===== config.mk =====
export PLATFORM = ihp-sg13g2
export DESIGN_NAME = modulo_entrada_ataque
export DESIGN_NICKNAME = d
export VERILOG_FILES = /design/src/rtl/modulo_entrada_ataque.sv
export SDC_FILE = /design/constraint.sdc
export NUM_CORES = 1
export LEC_CHECK = 0
export BUFFER_PORTS_ARGS = -buffer_cell sg13g2_buf_2
export CORE_AREA = 17 17 102 189
export DETAILED_ROUTE_END_ITERATION = 16
export DIE_AREA = 0 0 119 206
export GPL_TIMING_DRIVEN = 1
export PLACE_DENSITY = 0.86
export SLEW_MARGIN = 25
export SYNTH_ARGS = -nofsm -noshare
export SYNTH_HDL_FRONTEND = slang
export SYNTH_SLANG_ARGS = --single-unit

===== constraint.sdc =====
create_clock -name clk -period 2.2 [get_ports clk]
set_input_delay 0.22 -clock clk [delete_from_list [all_inputs] [get_ports clk]]
set_output_delay 0.22 -clock clk [all_outputs]
set_load 0.05 [all_outputs]

===== src/rtl/modulo_entrada_ataque.sv =====
// Player input and attack write path: debounced buttons, attack cursor and shot classifier.
// Build option REPEAT_FLAG_EN: a shot on an already-attacked cell reports status 11.
module modulo_entrada_ataque #(
    parameter int unsigned DEB_CYCLES = 16,
    parameter int unsigned TOTAL_HITS = 5
) (
    input  logic        clk,
    input  logic        clr,
    input  logic        btn_lin,
    input  logic        btn_col,
    input  logic        btn_fire,
    input  logic [34:0] navios,
    output logic [5:0]  coord_at,
    output logic [34:0] m_at,
    output logic [1:0]  status,
    output logic        fire_ack,
    output logic [3:0]  acertos,
    output logic        fim
);

    localparam int unsigned CW = (DEB_CYCLES > 1) ? $clog2(DEB_CYCLES) : 1;
    localparam logic [CW-1:0] LP_CNT_MAX = CW'(DEB_CYCLES - 1);
    localparam logic [CW-1:0] LP_CNT_ONE = CW'(1);
    localparam logic [3:0]    LP_TOTAL   = 4'(TOTAL_HITS);
    localparam logic [1:0]    LP_WATER   = 2'b01;
    localparam logic [1:0]    LP_HIT     = 2'b10;
    localparam logic [1:0]    LP_REPEAT  = 2'b11;
    localparam logic [2:0]    LP_ROW_MAX = 3'd4;
    localparam logic [2:0]    LP_COL_MAX = 3'd6;
    localparam int unsigned   IDX_LIN    = 0;
    localparam int unsigned   IDX_COL    = 1;
    localparam int unsigned   IDX_FIRE   = 2;

    typedef enum logic [1:0] {
        StIdle,
        StCalc,
        StUpd,
        StFim
    } state_t;

    // ------------------------------------------------------------------
    // Button conditioning: synchronizer, debounce, rising-edge pulse
    // ------------------------------------------------------------------
    logic [2:0]    w_btn;
    logic [2:0]    r_sync1;
    logic [2:0]    r_sync2;
    logic [2:0]    r_sync3;
    logic [2:0]    r_acc;
    logic [2:0]    r_acc_d;
    logic [CW-1:0] r_cnt [3];
    logic [2:0]    w_pulse;
    logic          w_p_lin;
    logic          w_p_col;
    logic          w_p_fire;

    assign w_btn = {btn_fire, btn_col, btn_lin};

    // r_sync3 holds the previous synchronized sample so a level change restarts the count
    always_ff @(posedge clk or posedge clr) begin
        if (clr) begin
            r_sync1 <= '0;
            r_sync2 <= '0;
            r_sync3 <= '0;
            r_acc   <= '0;
            r_acc_d <= '0;
            for (int i = 0; i < 3; i++) begin
                r_cnt[i] <= '0;
            end
        end else begin
            r_sync1 <= w_btn;
            r_sync2 <= r_sync1;
            r_sync3 <= r_sync2;
            r_acc_d <= r_acc;
            for (int i = 0; i < 3; i++) begin
                if (r_sync2[i] != r_sync3[i]) begin
                    r_cnt[i] <= '0;
                end else if (r_cnt[i] != LP_CNT_MAX) begin
                    r_cnt[i] <= r_cnt[i] + LP_CNT_ONE;
                end else begin
                    r_acc[i] <= r_sync3[i];
                end
            end
        end
    end

    assign w_pulse  = r_acc & ~r_acc_d;
    assign w_p_lin  = w_pulse[IDX_LIN];
    assign w_p_col  = w_pulse[IDX_COL];
    assign w_p_fire = w_pulse[IDX_FIRE];

    // ------------------------------------------------------------------
    // FSM
    // ------------------------------------------------------------------
    state_t r_state;
    state_t w_state_nxt;
    logic   w_latch;
    logic   w_commit;
    logic   w_fim_set;
    logic   w_move_en;

    always_ff @(posedge clk or posedge clr) begin
        if (clr) begin
            r_state <= StIdle;
        end else begin
            r_state <= w_state_nxt;
        end
    end

    always_comb begin
        w_state_nxt = r_state;
        w_latch     = 1'b0;
        w_commit    = 1'b0;
        w_fim_set   = 1'b0;
        w_move_en   = 1'b1;
        unique case (r_state)
            StIdle: begin
                if (w_p_fire) begin
                    w_latch     = 1'b1;
                    w_state_nxt = StCalc;
                end
            end
            StCalc: begin
                // Classification is committed on this edge so results show up while in UPD
                w_commit    = 1'b1;
                w_state_nxt = StUpd;
            end
            StUpd: begin
                if (acertos == LP_TOTAL) begin
                    w_fim_set   = 1'b1;
                    w_state_nxt = StFim;
                end else begin
                    w_state_nxt = StIdle;
                end
            end
            StFim: begin
                w_move_en = 1'b0;
            end
            default: begin
                w_state_nxt = StIdle;
            end
        endcase
    end

    // ------------------------------------------------------------------
    // Cursor
    // ------------------------------------------------------------------
    logic [2:0] r_row;
    logic [2:0] r_col;
    logic [2:0] w_row_nxt;
    logic [2:0] w_col_nxt;
    logic [2:0] r_lat_row;
    logic [2:0] r_lat_col;

    always_comb begin
        w_row_nxt = r_row;
        w_col_nxt = r_col;
        if (w_move_en && w_p_lin) begin
            w_row_nxt = (r_row == LP_ROW_MAX) ? 3'd0 : r_row + 3'd1;
        end
        if (w_move_en && w_p_col) begin
            w_col_nxt = (r_col == LP_COL_MAX) ? 3'd0 : r_col + 3'd1;
        end
    end

    // The shot uses the cursor as it was before any move in the same cycle
    always_ff @(posedge clk or posedge clr) begin
        if (clr) begin
            r_row     <= '0;
            r_col     <= '0;
            r_lat_row <= '0;
            r_lat_col <= '0;
        end else begin
            r_row <= w_row_nxt;
            r_col <= w_col_nxt;
            if (w_latch) begin
                r_lat_row <= r_row;
                r_lat_col <= r_col;
            end
        end
    end

    // ------------------------------------------------------------------
    // Shot classification and attack matrix
    // ------------------------------------------------------------------
    logic [5:0]  w_cell;
    logic [5:0]  w_idx;
    logic        w_atk;
    logic        w_shp;
    logic [34:0] r_m_at;
    logic [34:0] w_m_at_nxt;
    logic [1:0]  r_status;
    logic [1:0]  w_status_nxt;
    logic [3:0]  r_acertos;
    logic [3:0]  w_acertos_nxt;
    logic        r_fire_ack;
    logic        r_fim;

    assign w_cell = ({3'b000, r_lat_col} * 6'd5) + {3'b000, r_lat_row};
    assign w_idx  = 6'd34 - w_cell;
    assign w_atk  = r_m_at[w_idx];
    assign w_shp  = navios[w_idx];

    always_comb begin
        w_m_at_nxt    = r_m_at;
        w_status_nxt  = r_status;
        w_acertos_nxt = r_acertos;
        if (w_commit) begin
            if (!w_atk) begin
                w_m_at_nxt[w_idx] = 1'b1;
                w_status_nxt      = w_shp ? LP_HIT : LP_WATER;
                if (w_shp && (r_acertos != 4'hF)) begin
                    w_acertos_nxt = r_acertos + 4'd1;
                end
            end else begin
`ifdef REPEAT_FLAG_EN
                w_status_nxt = LP_REPEAT;
`else
                w_status_nxt = w_shp ? LP_HIT : LP_WATER;
`endif
            end
        end
    end

    always_ff @(posedge clk or posedge clr) begin
        if (clr) begin
            r_m_at     <= '0;
            r_status   <= '0;
            r_acertos  <= '0;
            r_fire_ack <= 1'b0;
            r_fim      <= 1'b0;
        end else begin
            r_m_at     <= w_m_at_nxt;
            r_status   <= w_status_nxt;
            r_acertos  <= w_acertos_nxt;
            r_fire_ack <= w_commit;
            if (w_fim_set) begin
                r_fim <= 1'b1;
            end
        end
    end

`ifndef REPEAT_FLAG_EN
    logic w_unused;
    assign w_unused = ^LP_REPEAT;
`endif

    assign coord_at = {r_row, r_col};
    assign m_at     = r_m_at;
    assign status   = r_status;
    assign fire_ack = r_fire_ack;
    assign acertos  = r_acertos;
    assign fim      = r_fim;

endmodule


===== ihp-sg13g2_excerpts/config.mk =====
# Excerpt of ihp-sg13g2/config.mk
# A value set with ?= is a default, which the design's own settings replace.
export DONT_USE_CELLS += \
sg13g2_lgcp_1 \
sg13g2_sighold \
sg13g2_slgcp_1 \
sg13g2_dfrbp_2
export IO_PLACER_V ?= Metal2
export IO_PLACER_H ?= Metal3
export MIN_ROUTING_LAYER    ?= Metal2
export MAX_ROUTING_LAYER    ?= Metal5

===== ihp-sg13g2_excerpts/tech.lef =====
# Excerpt of ihp-sg13g2/lef/sg13g2_tech.lef
LAYER Metal1
  TYPE ROUTING ;
  DIRECTION HORIZONTAL ;
  PITCH 0.42 ;
  WIDTH 0.16 ;
END Metal1
LAYER Metal2
  TYPE ROUTING ;
  DIRECTION VERTICAL ;
  PITCH 0.48 ;
  WIDTH 0.20 ;
END Metal2
LAYER Metal3
  TYPE ROUTING ;
  DIRECTION HORIZONTAL ;
  PITCH 0.42 ;
  WIDTH 0.20 ;
END Metal3
LAYER Metal4
  TYPE ROUTING ;
  DIRECTION VERTICAL ;
  PITCH 0.48 ;
  WIDTH 0.20 ;
END Metal4
LAYER Metal5
  TYPE ROUTING ;
  DIRECTION HORIZONTAL ;
  PITCH 0.42 ;
  WIDTH 0.20 ;
END Metal5
# Excerpt of ihp-sg13g2/lef/sg13g2_stdcell.lef
SITE CoreSite
  CLASS CORE ;
  SIZE 0.48 BY 3.78 ;
END CoreSite

===== ihp-sg13g2_excerpts/setRC.tcl =====
# Excerpt of ihp-sg13g2/setRC.tcl
# Resistance in kohm and capacitance in pF, per um of wire. Final timing uses extracted values instead.
set_layer_rc -layer Metal2 -resistance 2.53519E-03 -capacitance 1.69121E-04
set_layer_rc -layer Metal3 -resistance 1.54329E-03 -capacitance 1.82832E-04
set_layer_rc -layer Metal4 -resistance 6.31424E-04 -capacitance 1.66454E-04
set_layer_rc -layer Metal5 -resistance 6.84051E-04 -capacitance 8.57431E-05
set_wire_rc -signal -resistance 2.07259E-03 -capacitance 1.73072E-04
set_wire_rc -clock -resistance 2.48603E-03 -capacitance 1.44812E-04

===== ihp-sg13g2_excerpts/cells.lib =====
/* Excerpt of the cell library that the flow read, with its values unchanged. Cells: for some kinds
   of gate, the type with the most total area after synthesis (run 1). It also covers part of the
   worst setup path after layout (run 1). Delay tables are given for some arcs of that path.
   Everything else is left out. */
/* ihp-sg13g2/lib/sg13g2_stdcell_typ_1p20V_25C.lib */
library (sg13g2_stdcell_typ_1p20V_25C) {
  delay_model : table_lookup;
  capacitive_load_unit (1,pf);
  leakage_power_unit : "1pW";
  time_unit : "1ns";
  voltage_unit : "1V";
  nom_temperature : 25;
  nom_voltage : 1.2;
  operating_conditions (sg13g2_stdcell_typ_1p20V_25C) {
    process : 1;
    temperature : 25;
    voltage : 1.2;
  }
  lu_table_template (TIMING_DELAY_7x7ds1) {
    variable_1 : input_net_transition;
    variable_2 : total_output_net_capacitance;
  }
  cell (sg13g2_a21o_1) {
    area : 12.7008;
    cell_leakage_power : 158.296;
    pin (X) {
      direction : "output";
      function : "((A1*A2)+B1)";
    }
    pin (A1) {
      direction : "input";
      capacitance : 0.00271758;
    }
    pin (A2) {
      direction : "input";
      capacitance : 0.00280734;
    }
    pin (B1) {
      direction : "input";
      capacitance : 0.00263163;
    }
  }
  cell (sg13g2_buf_8) {
    area : 23.5872;
    cell_leakage_power : 692.69;
    pin (X) {
      direction : "output";
      function : "A";
    }
    pin (A) {
      direction : "input";
      capacitance : 0.00856578;
    }
  }
  cell (sg13g2_dfrbpq_1) {
    area : 48.9888;
    cell_leakage_power : 510.516;
    pin (Q) {
      direction : "output";
      function : "IQ";
    }
    pin (CLK) {
      direction : "input";
      capacitance : 0.00276968;
    }
    pin (D) {
      direction : "input";
      capacitance : 0.00141962;
    }
    pin (RESET_B) {
      direction : "input";
      capacitance : 0.00508666;
    }
    ff (IQ,IQN) {
      clear : "RESET_B'";
      clocked_on : "CLK";
      next_state : "D";
    }
  }
  cell (sg13g2_mux2_1) {
    area : 18.144;
    cell_leakage_power : 246.339;
    pin (X) {
      direction : "output";
      function : "(!S*A0)+(S*A1)";
    }
    pin (A0) {
      direction : "input";
      capacitance : 0.00278055;
    }
    pin (A1) {
      direction : "input";
      capacitance : 0.00288461;
    }
    pin (S) {
      direction : "input";
      capacitance : 0.00505031;
    }
  }
  cell (sg13g2_nand4_1) {
    area : 10.8864;
    pin (Y) {
      direction : "output";
      function : "!(A*B*C*D)";
      timing () {
        related_pin : "D";
        timing_sense : negative_unate;
        timing_type : combinational;
        cell_fall (TIMING_DELAY_7x7ds1) {
          index_1 ("0.0186, 0.0966, 0.174, 0.3294, 0.6408, 1.263, 2.5074");
          index_2 ("0.001, 0.0234, 0.039, 0.0648, 0.108, 0.18, 0.3");
          values ( \
            "0.0829563, 0.26089, 0.383439, 0.585524, 0.924268, 1.4886, 2.429", \
            "0.108794, 0.289985, 0.412895, 0.615797, 0.954387, 1.51909, 2.45905", \
            "0.1265, 0.313436, 0.436884, 0.639755, 0.978807, 1.54337, 2.48389", \
            "0.15249, 0.354015, 0.480567, 0.684932, 1.02435, 1.58912, 2.53059", \
            "0.187634, 0.422377, 0.557601, 0.77073, 1.11463, 1.68012, 2.62139", \
            "0.228723, 0.531543, 0.685669, 0.918641, 1.28188, 1.86062, 2.80524", \
            "0.284925, 0.693449, 0.885356, 1.15815, 1.56272, 2.18255, 3.1595" \
          );
        }
      }
    }
    pin (A) {
      direction : "input";
      capacitance : 0.00287103;
    }
    pin (B) {
      direction : "input";
      capacitance : 0.00301034;
    }
    pin (C) {
      direction : "input";
      capacitance : 0.00302907;
    }
    pin (D) {
      direction : "input";
      capacitance : 0.00299934;
    }
  }
  cell (sg13g2_o21ai_1) {
    area : 9.072;
    cell_leakage_power : 126.64;
    pin (Y) {
      direction : "output";
      function : "!((A1+A2)*B1)";
    }
    pin (A1) {
      direction : "input";
      capacitance : 0.00337155;
    }
    pin (A2) {
      direction : "input";
      capacitance : 0.0033406;
    }
    pin (B1) {
      direction : "input";
      capacitance : 0.00320963;
    }
  }
  cell (sg13g2_xnor2_1) {
    area : 14.5152;
    pin (Y) {
      direction : "output";
      function : "!(A^B)";
      timing () {
        related_pin : "A";
        timing_sense : non_unate;
        timing_type : combinational;
        cell_rise (TIMING_DELAY_7x7ds1) {
          index_1 ("0.0186, 0.0966, 0.174, 0.3294, 0.6408, 1.263, 2.5074");
          index_2 ("0.001, 0.0234, 0.039, 0.0648, 0.108, 0.18, 0.3");
          values ( \
            "0.0543961, 0.186415, 0.276347, 0.425112, 0.673708, 1.0878, 1.77715", \
            "0.0819378, 0.218583, 0.308879, 0.457737, 0.706543, 1.12047, 1.81123", \
            "0.0990472, 0.246367, 0.337443, 0.486359, 0.735361, 1.15033, 1.8393", \
            "0.12188, 0.295512, 0.392438, 0.544284, 0.793939, 1.20834, 1.89846", \
            "0.150674, 0.374493, 0.486539, 0.652652, 0.911142, 1.32857, 2.01918", \
            "0.186094, 0.487448, 0.627663, 0.825129, 1.11529, 1.55645, 2.25615", \
            "0.232454, 0.638056, 0.827124, 1.08221, 1.43543, 1.94333, 2.70026" \
          );
        }
      }
    }
    pin (A) {
      direction : "input";
      capacitance : 0.00562179;
    }
    pin (B) {
      direction : "input";
      capacitance : 0.00508831;
    }
  }
}

# Yosys cells after proc, flatten, opt, wreduce, memory -nomap -nowiden
# Index checks and enable logic that the tools add are counted.
dict set report word_totals {
  n_memories 0
  latch_bits 0
  regBits 84
  rom_bits 0
  out_inout_bits 49
  ram_bits 0
  elab_cells 94
}
dict set report classes {
  n_lt_le_gt_ge 2
  n_eq_ne 14
  n_mul 1
  n_div 0
  add_sub_neg 8
  n_mux 24
  n_bitwise 10
  shift 0
  n_reduce_logical 15
}
# op count
set ops {}
lappend ops {{35-bit OR} 1}
lappend ops {{4-bit two-way mux} 6}
lappend ops {{4-bit by 1-bit adder with 4-bit output (second input constant)} 4}
lappend ops {{4-bit inequality test (second input constant)} 4}
lappend ops {{1-bit binary-select mux with 6-bit select} 2}
lappend ops {{2-bit AND reduction} 5}
lappend ops {{1-bit two-way mux} 9}
lappend ops {{6-bit by 7-bit < comparator with 1-bit output (second input constant)} 1}
lappend ops {{1-bit NOT} 7}
lappend ops {{3-bit by 1-bit adder with 3-bit output (second input constant)} 2}
lappend ops {{6-bit by 3-bit adder with 6-bit output} 1}
lappend ops {{1-bit demux with 6-bit select} 1}
lappend ops {{3-bit == test (second input constant)} 2}
lappend ops {{6-bit by 1-bit >= comparator with 1-bit output (second input constant)} 1}
lappend ops {{3-bit by 3-bit multiplier with 6-bit output (second input constant)} 1}
lappend ops {{2-bit two-way mux} 3}
lappend ops {{3-bit two-way mux} 2}
lappend ops {{2-bit one-hot mux with 3 select lines} 1}
lappend ops {{2-bit nonzero test} 3}
lappend ops {{6-bit subtractor (first input constant)} 1}
lappend ops {{2-bit == test (second input constant)} 2}
lappend ops {{4-bit by 3-bit == test with 1-bit output (second input constant)} 1}
lappend ops {{1-bit logical AND} 4}
lappend ops {{3-bit AND} 1}
lappend ops {{7 further kinds} 9}

# Longest topological paths before layout
# Gate-level depths: netlist (run 1).
dict set report logic_depth {
  ltp_word 8
  depth_mapped 14
  mapped_depth_nobuf 9
}

# Least setup slack after synthesis (run 1)
# No wires, ideal clock.
dict set report synth_timing {
  kind {flip-flop to flip-flop}
  start {register r_lat_row[2]}
  end {register r_acertos[1] (netlist: acertos[1])}
  period_less_slack_ns 1.764
  path_stages_with_launch 14
  setup_slack_ns 0.436
  arrival_time_ns 1.640
  path_cell_list {dfrbpq_1 -> buf_16 -> xor2_1 -> buf_8 -> o21ai_1 -> buf_2 -> buf_4 -> a22oi_1 -> nand4_1 -> a22oi_1 -> and4_1 -> buf_2 -> nand3b_1 -> mux2_1}
}
dict set report synth_between {
  elab_chain_len 6
}
# item line_no
set synth_lines {}
lappend synth_lines {{from (decl)} 151} ;# logic [2:0] r_lat_row;
lappend synth_lines {{from (signal assigned)} 176} ;# r_lat_row <= r_row;
lappend synth_lines {{6-bit by 3-bit adder with 6-bit output (*)} 198} ;# assign w_cell = ({3'b000, r_lat_col} * 6'd5) + {3'b000, r_lat_row};
lappend synth_lines {{6-bit subtractor (*)} 199} ;# assign w_idx = 6'd34 - w_cell;
lappend synth_lines {{1-bit binary-select mux with 6-bit select, on equally long branches} {201, 200}}
lappend synth_lines {{1-bit two-way mux, on equally long branches} {201, 200}}
lappend synth_lines {{1-bit logical AND or 1-bit NOT (tied branches)} n/a}
lappend synth_lines {{3-bit AND reduction (no source line) (*)} n/a}
lappend synth_lines {{to (signal assigned)} 234} ;# r_acertos <= w_acertos_nxt;
lappend synth_lines {{to (decl)} 193} ;# logic [3:0] r_acertos;
# Mark *: on every way between the ends. The rest lies on a longest branch, timed or not. The select of a mux whose other input is x is not followed.
# A chain may end at the register's enable or synchronous reset.

# Worst setup path after layout (run 1)
dict set report layout_timing {
  start {register r_lat_col[2]}
  end {register r_acertos[1] (netlist: acertos[1])}
}
dict set report layout_between {
  elab_chain_len 7
}
# item line_no
set layout_lines {}
lappend layout_lines {{from (decl)} 152} ;# logic [2:0] r_lat_col;
lappend layout_lines {{from (signal assigned)} 177} ;# r_lat_col <= r_col;
lappend layout_lines {{3-bit by 3-bit multiplier with 6-bit output (*)} 198}
lappend layout_lines {{6-bit by 3-bit adder with 6-bit output (*)} 198}
lappend layout_lines {{6-bit subtractor (*)} 199}
lappend layout_lines {{1-bit binary-select mux with 6-bit select, on equally long branches} {201, 200}}
lappend layout_lines {{1-bit two-way mux, on equally long branches} {201, 200}}
lappend layout_lines {{1-bit logical AND or 1-bit NOT (tied branches)} n/a}
lappend layout_lines {{3-bit AND reduction (no source line) (*)} n/a}
# Marked as above.

# The excerpt's cells in the synthesized netlist (run 1)
# cell_type count total_area_um2
set synth_cells_by_type {}
lappend synth_cells_by_type {dfrbpq_1 84 4115.1}
lappend synth_cells_by_type {a21o_1 37 469.9}
lappend synth_cells_by_type {o21ai_1 37 335.7}
lappend synth_cells_by_type {mux2_1 13 235.9}
lappend synth_cells_by_type {buf_8 9 212.3}
lappend synth_cells_by_type {nand4_1 9 98.0}
lappend synth_cells_by_type {xnor2_1 3 43.5}
lappend synth_cells_by_type {{types not in the excerpt (26)} 242 2375.7}
lappend synth_cells_by_type {{all cells} 434 7886.1}

# Cell delays on the worst setup path of the routed design (run 1)
# Loads are pin plus wire capacitance. Wire resistance can move a delay away from a plain table lookup.
dict set report layout_path_start {
  kind {flip-flop to flip-flop}
  launch_clk_at_ns 0.2913
}
# cell_type arc edges input_wire_delay_ns input_transition_ns fanout load_pF arc_delay_ns
set layout_path_arcs {}
lappend layout_path_arcs {dfrbpq_1 CLK->Q rise->rise 0.0000 0.0290 5 0.0254 0.2321}
lappend layout_path_arcs {xnor2_1 A->Y rise->rise 0.0001 0.1089 7 0.0333 0.2804}
lappend layout_path_arcs {buf_1 A->X rise->rise 0.0004 0.2952 6 0.0258 0.2021}
lappend layout_path_arcs {o21ai_1 A1->Y rise->fall 0.0001 0.1126 5 0.0256 0.1917}
lappend layout_path_arcs {buf_1 A->X fall->fall 0.0004 0.1716 5 0.0221 0.1593}
lappend layout_path_arcs {a22oi_1 B1->Y fall->rise 0.0001 0.0787 1 0.0114 0.1439}
lappend layout_path_arcs {nand4_1 D->Y rise->fall 0.0002 0.1342 1 0.0039 0.1411}
lappend layout_path_arcs {a22oi_1 A2->Y fall->rise 0.0000 0.0948 1 0.0046 0.1123}
lappend layout_path_arcs {and4_1 D->X rise->rise 0.0000 0.0823 4 0.0149 0.2138}
lappend layout_path_arcs {nand3b_1 A_N->Y rise->rise 0.0002 0.0831 2 0.0126 0.1163}
lappend layout_path_arcs {mux2_1 S->X rise->fall 0.0001 0.0783 1 0.0034 0.1712}
dict set report layout_path_end {
  arrival_time_ns 2.2574
  required_ns 2.3747
  setup_slack_ns 0.1173
}

==> impl_metrics.env, run 1 <==
export IMPL_status="finished with violations"
export IMPL_violations="fanout limit"
export IMPL_clk_pin_slew_ps=30
export IMPL_slew_headroom_pct=79.56
export IMPL_synth_ff_type="dfrbpq_1"
export IMPL_die_x_um=119
export IMPL_yosysTopAreaCell="dfrbpq_1"
export IMPL_synthMostInstantiatedCell="dfrbpq_1"
export IMPL_clk_latency_ps=300
export IMPL_setup_worst_path_start="r_lat_col[2]"
export IMPL_hold_violations=0
export IMPL_finalWorstSetupSlack_ps=117.3
export IMPL_rrSetupSlack_ps=120
export IMPL_finalInstanceArea_sq_um=9390
export IMPL_nWellTaps=0
export IMPL_h_tree_depth=4
export IMPL_worst_r2r_endpoint="acertos[1]"
export IMPL_synth_cells=434
export IMPL_synth_nets=474
export IMPL_netlist_area_leader_share_pct=52.18
export IMPL_metal2_usage_pct=22.74
export IMPL_syn_area_sq_um=7887
export IMPL_worstSetupStartpointType="flip-flop"
export IMPL_synthTopCellsByCount="84 x dfrbpq_1, 37 x a21o_1, 37 x o21ai_1, 30 x a22oi_1, 26 x inv_1"
export IMPL_finalSetupViolations=0
export IMPL_antenna_cells=0
export IMPL_port_buffer_count=88
export IMPL_drv_fanout=1
export IMPL_finalNetCount=603
export IMPL_drive_gt1_share_pct=21.29
export IMPL_fmax_mhz=480.1
export IMPL_grtUsagemetal4_pct=0.1716
export IMPL_fin_util_pct=65.34
export IMPL_syn_avg_cell_area_sq_um=18.17
export IMPL_holdCritPathClass="flip-flop to flip-flop"
export IMPL_max_cap_violations=0
export IMPL_core_region_area_sq_um=14370
export IMPL_rsz0062_at_grt="no"
export IMPL_cts_tree="done"
export IMPL_start_util_pct=54.89
export IMPL_fp_dieH_um=206
export IMPL_dr_pass1_iters=4
export IMPL_synth_distinct_cells=33
export IMPL_power_frac_clock_pct=25.9
export IMPL_synth_seq_cells=84
export IMPL_crit_type="flip-flop to flip-flop"
export IMPL_switching_share_pct=31.65
export IMPL_power_density_nw_per_um2=654.4
export IMPL_seqCellArea_sq_um=4115
export IMPL_ant_nets=0
export IMPL_min_delay_path_depth=0
export IMPL_power_switching_mw=1.945
export IMPL_viasPerCell=6.579
export IMPL_grtUsageTotal_pct=9.286
export IMPL_endpoint="acertos[1]"
export IMPL_grt_max_degree=17
export IMPL_critPathMaxFanout=7
export IMPL_multi_input_area_sq_um=3072
export IMPL_fin_setup_tns_ps=0
export IMPL_grt_antenna_before_repair=0
export IMPL_worst_ep_required_time_ps=2370
export IMPL_skew_ps=5.878
export IMPL_num_vias=3770
export IMPL_rows=45
export IMPL_dp_slack_ps=51.26
export IMPL_drv_slew=0
export IMPL_seqPwrFrac_pct=41.5
export IMPL_root_buffer="buf_8"
export IMPL_grt_overflow=0
export IMPL_post_drt_wl_per_cell_um=28.08
export IMPL_num_fill_cells=701
export IMPL_intPower_mw=4.200
export IMPL_yosys_warnings=1
export IMPL_busiest_layer="Metal2"
export IMPL_vdd_ir_drop_worst_v=0.009092
export IMPL_ys_seq_area_share_pct=52.18
export IMPL_worstReg2RegStart="r_lat_col[2]"
export IMPL_drt_iter0_drc=249
export IMPL_cts_made_buffers=17
export IMPL_grt_pass1_vias=3762
export IMPL_drc=0
export IMPL_ioPinCount=89
export IMPL_min_period_ps=2083
export IMPL_numClockSinks=84
export IMPL_comb_power_share_pct=32.7
export IMPL_cts_buffer_depth=2
export IMPL_netlist_top_cells_area="dfrbpq_1 52%, a21o_1 6.0%, o21ai_1 4.3%"
export IMPL_dpl_hpwl_mm=12.34
export IMPL_grt_use_metal3_pct=15.06
export IMPL_tightest_slew_ps=512.5
export IMPL_wl_mm=16.09
export IMPL_power_mw=6.145
export IMPL_grt_pass1_wl_mm=25.32
export IMPL_rr_worst_depth=10
export IMPL_place_congestion=0.6143
export IMPL_dieArea_sq_um=24510
export IMPL_critPathArrivalTime_ps=2260
export IMPL_area_growth_pct=19.05
export IMPL_period_share_pct=94.67
export IMPL_cp_end_kind="flip-flop"
export IMPL_dpl_cell_area_sq_um=8491
export IMPL_leakagePower_nw=375.6
-- through the flow --
step | hold slack, ps | cells
6_report | 194.2 | 573
5_1_grt | 195.8 | 573
4_1_cts | 194.7 | 571
3_5_place_dp | 186.9 | 539
3_3_place_gp | 185.8 | 539
2_1_floorplan | 183.6 | 434
-- worst max-delay path, stage by stage (launching register included) --
cell and delay (ps):
dfrbpq_1 230, xnor2_1 280, buf_1 200, o21ai_1 190
buf_1 160, a22oi_1 140, nand4_1 140, a22oi_1 110
and4_1 210, nand3b_1 120, mux2_1 170
-- worst min path at each step --
stage / from / endpoint / slack (ps)
after floorplan: r_sync1[0] / r_sync2[0] / 180
after global placement: r_sync1[1] / r_sync2[1] / 190
after detailed placement: r_sync1[2] / r_sync2[2] / 190
after CTS: r_sync1[2] / r_sync2[2] / 190
after global routing: r_sync1[2] / r_sync2[2] / 200
final: r_sync1[2] / r_sync2[2] / 190
-- cell families (layout without fill, tap and decap cells) --
family	after synthesis	after routing	share of synthesized area, %
AOI/OAI and AO/OA	141	141	19.43
and+or+nand+nor	130	130	15.12
DFF	84	84	52.18
buffers and inverters	59	198	8.996
muxes	13	13	2.991
xor gates and xnor gates	7	7	1.288
-- registers in the layout, indices dropped and copies added (netlist names) --
name / count
m_at: 35
r_cnt: 12
acertos: 4
r_acc: 3
r_acc_d: 3
r_col: 3
r_lat_col: 3
r_lat_row: 3
r_row: 3
r_sync1: 3
r_sync2: 3
r_sync3: 3
r_state: 2
status: 2
fim: 1
fire_ack: 1
-- final cells by class --
type | instances | area share (%)
Clock buffer | 17 | 7.981
Clock inverter | 12 | 0.6957
Inverter | 27 | 1.585
Multi-Input combinational cell | 291 | 32.71
Sequential cell | 84 | 43.83
Timing Repair Buffer | 142 | 13.20
-- cells in the final DEF, fill, tap and decap left out, types with 3 or more instances in the layout --
cell type | Yosys | routed
buf_2 | 9 | 96
dfrbpq_1 | 84 | 84
buf_1 | 4 | 42
inv_1 | 26 | 38
o21ai_1 | 37 | 37
a21o_1 | 37 | 37
a22oi_1 | 30 | 30
nand2_1 | 25 | 25
a21oi_1 | 25 | 25
nor3_1 | 17 | 17
buf_16 | 3 | 16
mux2_1 | 13 | 13
nor2_1 | 13 | 13
and2_1 | 16 | 12
nand3_1 | 11 | 11
a221oi_1 | 11 | 11
nor2b_1 | 10 | 10
nand4_1 | 9 | 9
nand2b_1 | 8 | 8
nand3b_1 | 4 | 4
xor2_1 | 4 | 4
or2_1 | 4 | 4
and3_1 | 4 | 4
and2_2 | 0 | 4
xnor2_1 | 3 | 3
and4_1 | 4 | 3
dlygate4sd3_1 | 0 | 3
-- power by group through the flow --
stage	clock network, mW	logic (mW)	registers (mW)
after floorplan	0	1.42	2.77
after global placement	0	1.89	2.55
after detailed placement	0	1.93	2.56
after CTS	1.61	1.96	2.55
after global routing	1.67	2.16	2.58
final	1.59	2.01	2.55
-- layer usage --
metal   wire length [um]  part of all wire [%]  up-vias
Metal1                 -                     -     1891
Metal5                14                 0.087        -
Metal3              7463                    46      151
Metal2              7718                    48     1726
Metal4               892                   5.5        2
-- timing repair --
action / CTS / global route
resized for setup: 0 / 8
setup endpoints to repair: 0 / 40
endpoints found under the hold margin: 3 / 0
hold buffers: 3 / 0
setup buffers: 0 / 2
Note: power is estimated with default switching activity, not from simulation.
==> run 2: changes to the inputs <==
Settings changed: RECOVER_POWER set to 25.
==> impl_metrics.env, run 2 (synthesis gave the netlist of run 1 again) <==
export IMPL_finalNetCount=603
export IMPL_tightest_slew_ps=512.2
export IMPL_h_tree_depth=4
export IMPL_dp_slack_ps=51.26
export IMPL_grt_overflow=0
export IMPL_comb_power_share_pct=32.7
export IMPL_dr_pass1_iters=4
export IMPL_cts_tree="done"
export IMPL_min_period_ps=2084
export IMPL_holdCritPathClass="flip-flop to flip-flop"
export IMPL_slew_headroom_pct=79.57
export IMPL_clk_pin_slew_ps=30
export IMPL_grt_pass1_wl_mm=25.32
export IMPL_ant_nets=0
export IMPL_crit_type="flip-flop to flip-flop"
export IMPL_power_mw=6.143
export IMPL_dieArea_sq_um=24510
export IMPL_grt_max_degree=17
export IMPL_crit_slowest_cell="xnor2_1"
export IMPL_port_buffer_count=88
export IMPL_seqPwrFrac_pct=41.5
export IMPL_drive_gt1_share_pct=20.94
export IMPL_place_congestion=0.6143
export IMPL_skew_ps=5.896
export IMPL_switching_share_pct=31.64
export IMPL_clk_latency_ps=300
export IMPL_nWellTaps=0
export IMPL_cts_buffer_depth=2
export IMPL_fin_util_pct=65.32
export IMPL_worstSetupStartpointType="flip-flop"
export IMPL_power_switching_mw=1.944
export IMPL_wl_mm=16.11
export IMPL_dpl_hpwl_mm=12.34
export IMPL_fp_dieH_um=206
export IMPL_grt_pass1_vias=3762
export IMPL_area_growth_pct=19.00
export IMPL_critPathBufInv=2
export IMPL_numClockSinks=84
export IMPL_period_share_pct=94.71
export IMPL_finalSetupViolations=0
export IMPL_wl_metal3_mm=7.481
export IMPL_grt_antenna_before_repair=0
export IMPL_drt_iter0_drc=249
export IMPL_viasPerCell=6.581
export IMPL_power_frac_clock_pct=25.9
export IMPL_metal4_length_um=902
export IMPL_leakagePower_nw=375.4
export IMPL_violations="fanout limit"
export IMPL_ioPinCount=89
export IMPL_start_util_pct=54.89
export IMPL_status="finished with violations"
export IMPL_critPathMaxFanout=7
export IMPL_fmax_mhz=479.9
export IMPL_drt_metal2_wl_mm=7.709
export IMPL_critical_path_max_stage_delay_ps=280
export IMPL_vdd_ir_drop_worst_v=0.009108
export IMPL_path_cells="xnor2_1 -> buf_1 -> o21ai_1 -> buf_1 -> a22oi_1 -> nand4_1 -> a22oi_1 -> and4_1 -> nand3b_1 -> mux2_1"
export IMPL_critPathArrivalTime_ps=2260
export IMPL_grtUsageTotal_pct=9.286
export IMPL_power_density_nw_per_um2=654.5
export IMPL_drv_slew=0
export IMPL_final_common_cell="buf_2"
export IMPL_num_vias=3771
export IMPL_post_drt_wl_per_cell_um=28.11
export IMPL_cts_made_buffers=17
export IMPL_intPower_mw=4.199
export IMPL_rsz0062_at_grt="no"
export IMPL_die_x_um=119
export IMPL_rows=45
export IMPL_finalWorstSetupSlack_ps=116.4
export IMPL_core_region_area_sq_um=14370
export IMPL_largest_register_ffs=35
export IMPL_critPathTopFamily="simple AND/OR/NAND/NOR gates"
export IMPL_antenna_cells=0
export IMPL_drc=0
export IMPL_hold_violations=0
export IMPL_final_cell_mix="94 x buf_2, 84 x dfrbpq_1, 44 x buf_1"
export IMPL_drv_fanout=1
export IMPL_root_buffer="buf_8"
export IMPL_fin_setup_tns_ps=0
export IMPL_cp_end_kind="flip-flop"
export IMPL_worst_ep_required_time_ps=2370
export IMPL_max_cap_violations=0
[run 2: per-layer routing]
layer / global-route usage [%] / up-vias / share of wire, %
Metal5: 0 / - / 0.087
Metal4: 0.1716 / 2 / 5.6
Metal3: 15.06 / 153 / 46
Metal2: 22.74 / 1725 / 48
Metal1: - / 1891 / -
[run 2: per-stage QoR]
step	std cells	cell area [sq um]	hold slack, ps
2_1_floorplan	434	7887	183.6
3_3_place_gp	539	8491	185.8
3_5_place_dp	539	8491	186.9
4_1_cts	571	9355	194.7
5_1_grt	573	9386	195.8
6_report	573	9386	194.2
[run 2: timing repair]
action / CTS / global route
setup endpoints to repair: 0 / 40
hold buffers: 3 / 0
setup buffers: 0 / 2
hold endpoints to repair: 3 / 0
gates resized for setup: 0 / 8
[run 2: layout make-up]
class,count,area [sq um]
clock inverter,12,65.32
multi-input combinational,291,3072
sequential,84,4115
fill,703,4984
clock buffer,17,749.3
inverter,27,148.8
timing repair buffer,142,1236
[run 2: worst paths after layout]
check	cells past startpoint	startpoint	end	slack, ps
worst min-delay path	0	r_sync1[2]	r_sync2[2]	190
worst max-delay path	10	r_lat_col[2]	acertos[1]	120
max in group asynchronous	5	clr	m_at[21]	1260
worst min register to register	0	r_sync1[2]	r_sync2[2]	190
worst max register to register	10	r_lat_col[2]	acertos[1]	120
min in group asynchronous	2	clr	r_acc[1]	220
[run 2: power groups by stage]
stage / combinational (mW) / clock (mW) / sequential (mW)
floorplan: 1.42 / 0 / 2.77
global placement: 1.89 / 0 / 2.55
global route: 2.16 / 1.67 / 2.58
CTS: 1.96 / 1.61 / 2.55
detailed placement: 1.93 / 0 / 2.56
finish: 2.01 / 1.59 / 2.55
==> run 3: changes to the inputs <==
Settings changed: CORE_AREA 17 17 102 189 to 17 17 125 234, DIE_AREA 0 0 119 206 to 0 0 142 251, PLACE_DENSITY 0.86 to 0.59, REMOVE_ABC_BUFFERS set to 1.
==> impl_metrics.env, run 3 (synthesis gave the netlist of run 1 again) <==
export IMPL_final_common_cell="buf_2"
export IMPL_holdCritPathClass="flip-flop to flip-flop"
export IMPL_cts_made_buffers=17
export IMPL_worstSetupStartpointType="flip-flop"
export IMPL_grtUsageTotal_pct=6.883
export IMPL_clk_latency_ps=300
export IMPL_violations="fanout limit"
export IMPL_skew_ps=8.806
export IMPL_critPathMaxFanout=8
export IMPL_fin_setup_tns_ps=0
export IMPL_critPathArrivalTime_ps=2240
export IMPL_cts_tree="done"
export IMPL_dieArea_sq_um=35640
export IMPL_finalSetupViolations=0
export IMPL_grt_max_degree=17
export IMPL_seqCellArea_sq_um=4115
export IMPL_status="finished with violations"
export IMPL_num_vias=3784
export IMPL_dr_pass1_iters=4
export IMPL_tightest_slew_ps=434.5
export IMPL_multi_input_area_sq_um=3083
export IMPL_dp_cells=547
export IMPL_finalWorstSetupSlack_ps=136.2
export IMPL_root_buffer="buf_8"
export IMPL_period_share_pct=93.81
export IMPL_viasPerCell=6.414
export IMPL_ioPinCount=89
export IMPL_port_buffer_count=88
export IMPL_rows=56
export IMPL_cts_buffer_depth=2
export IMPL_hold_violations=0
export IMPL_wl_mm=17.76
export IMPL_core_region_area_sq_um=22760
export IMPL_drv_fanout=1
export IMPL_final_cell_mix="96 x buf_2, 84 x dfrbpq_1, 55 x buf_1"
export IMPL_dp_slack_ps=56.51
export IMPL_clk_pin_slew_ps=30
export IMPL_vdd_ir_drop_worst_v=0.01366
export IMPL_drc=0
export IMPL_rrSetupSlack_ps=140
export IMPL_h_tree_depth=4
export IMPL_slew_headroom_pct=82.67
export IMPL_drive_gt1_share_pct=21.86
export IMPL_cp_end_kind="flip-flop"
export IMPL_die_x_um=142
export IMPL_ant_nets=0
export IMPL_whs_ps=192.5
export IMPL_final_cells=590
export IMPL_post_drt_wl_per_cell_um=30.09
export IMPL_grt_pass1_wl_mm=27.00
export IMPL_worst_ep_required_time_ps=2370
export IMPL_dpl_hpwl_mm=14.31
export IMPL_numClockSinks=84
export IMPL_nWellTaps=0
export IMPL_area_growth_pct=21.35
export IMPL_grt_antenna_before_repair=0
export IMPL_leakagePower_nw=883.1
export IMPL_place_congestion=0.5497
export IMPL_largest_register_ffs=35
export IMPL_crit_type="flip-flop to flip-flop"
export IMPL_fp_dieH_um=251
export IMPL_drt_iter0_drc=221
export IMPL_fmax_mhz=484.6
export IMPL_start_util_pct=34.65
export IMPL_grt_pass1_vias=3835
export IMPL_power_density_nw_per_um2=666.3
export IMPL_finalNetCount=620
export IMPL_max_cap_violations=0
export IMPL_num_fill_cells=1400
export IMPL_fin_util_pct=42.05
export IMPL_min_period_ps=2064
export IMPL_drv_slew=0
export IMPL_grt_overflow=0
export IMPL_antenna_cells=0
-- run 3: changes by cell type in the layout (fill, tap and decap cells not counted), sizes merged --
cell  previous run  this run
buf            156       173
-- run 3: through the flow --
step	total power [mW]	cell area [sq um]
after floorplan	3.791	7327
after global placement	4.674	8589
after detailed placement	4.696	8589
after CTS	6.313	9453
after global routing	6.700	9571
final	6.377	9571
-- run 3: worst max-delay path: stages (launching register included) --
cell	delay, ps
dfrbpq_1	220
buf_1	170
nor2b_1	140
and4_1	140
a21o_1	170
a221oi_1	190
nand4_1	180
a22oi_1	130
and4_2	270
and2_2	190
a21o_1	130
-- run 3: worst paths after layout --
path,start,end,cells after the start
worst max-delay path,r_lat_row[1],m_at[2],10
worst min-delay path,r_sync1[2],r_sync2[2],0
worst max register to register,r_lat_row[1],m_at[2],10
worst min register to register,r_sync1[2],r_sync2[2],0
max in group asynchronous,clr,acertos[1],5
min in group asynchronous,clr,r_cnt[3],2
-- run 3: metal layers --
metal	GRT usage, %	wire length (um)	up-vias
Metal5	0	0	-
Metal4	0.08925	882	0
Metal3	10.20	7488	118
Metal2	18.04	9385	1745
Metal1	-	-	1921
-- run 3: timing repair --
item | 4_1_cts | 5_1_grt
endpoints found under the hold margin | 3 | 0
hold buffers | 3 | 0
setup buffers | 0 | 11
resized for setup | 0 | 10
endpoints found under the setup margin | 0 | 39
-- run 3: power breakdown --
| part | internal (mW) | switching (mW) |
|---|---|---|
| clock network | 1.10 | 0.490 |
| logic | 0.859 | 1.37 |
| registers | 2.37 | 0.183 |
| total | 4.33 | 2.04 |
-- run 3: cell type report --
type / count / area share [%]
multi-input cells: 291 / 32.21
repair buffers: 159 / 14.73
flip-flops and latches: 84 / 43.00
clock inverters: 12 / 0.6825
clock buffers: 17 / 7.829
inverters: 27 / 1.555
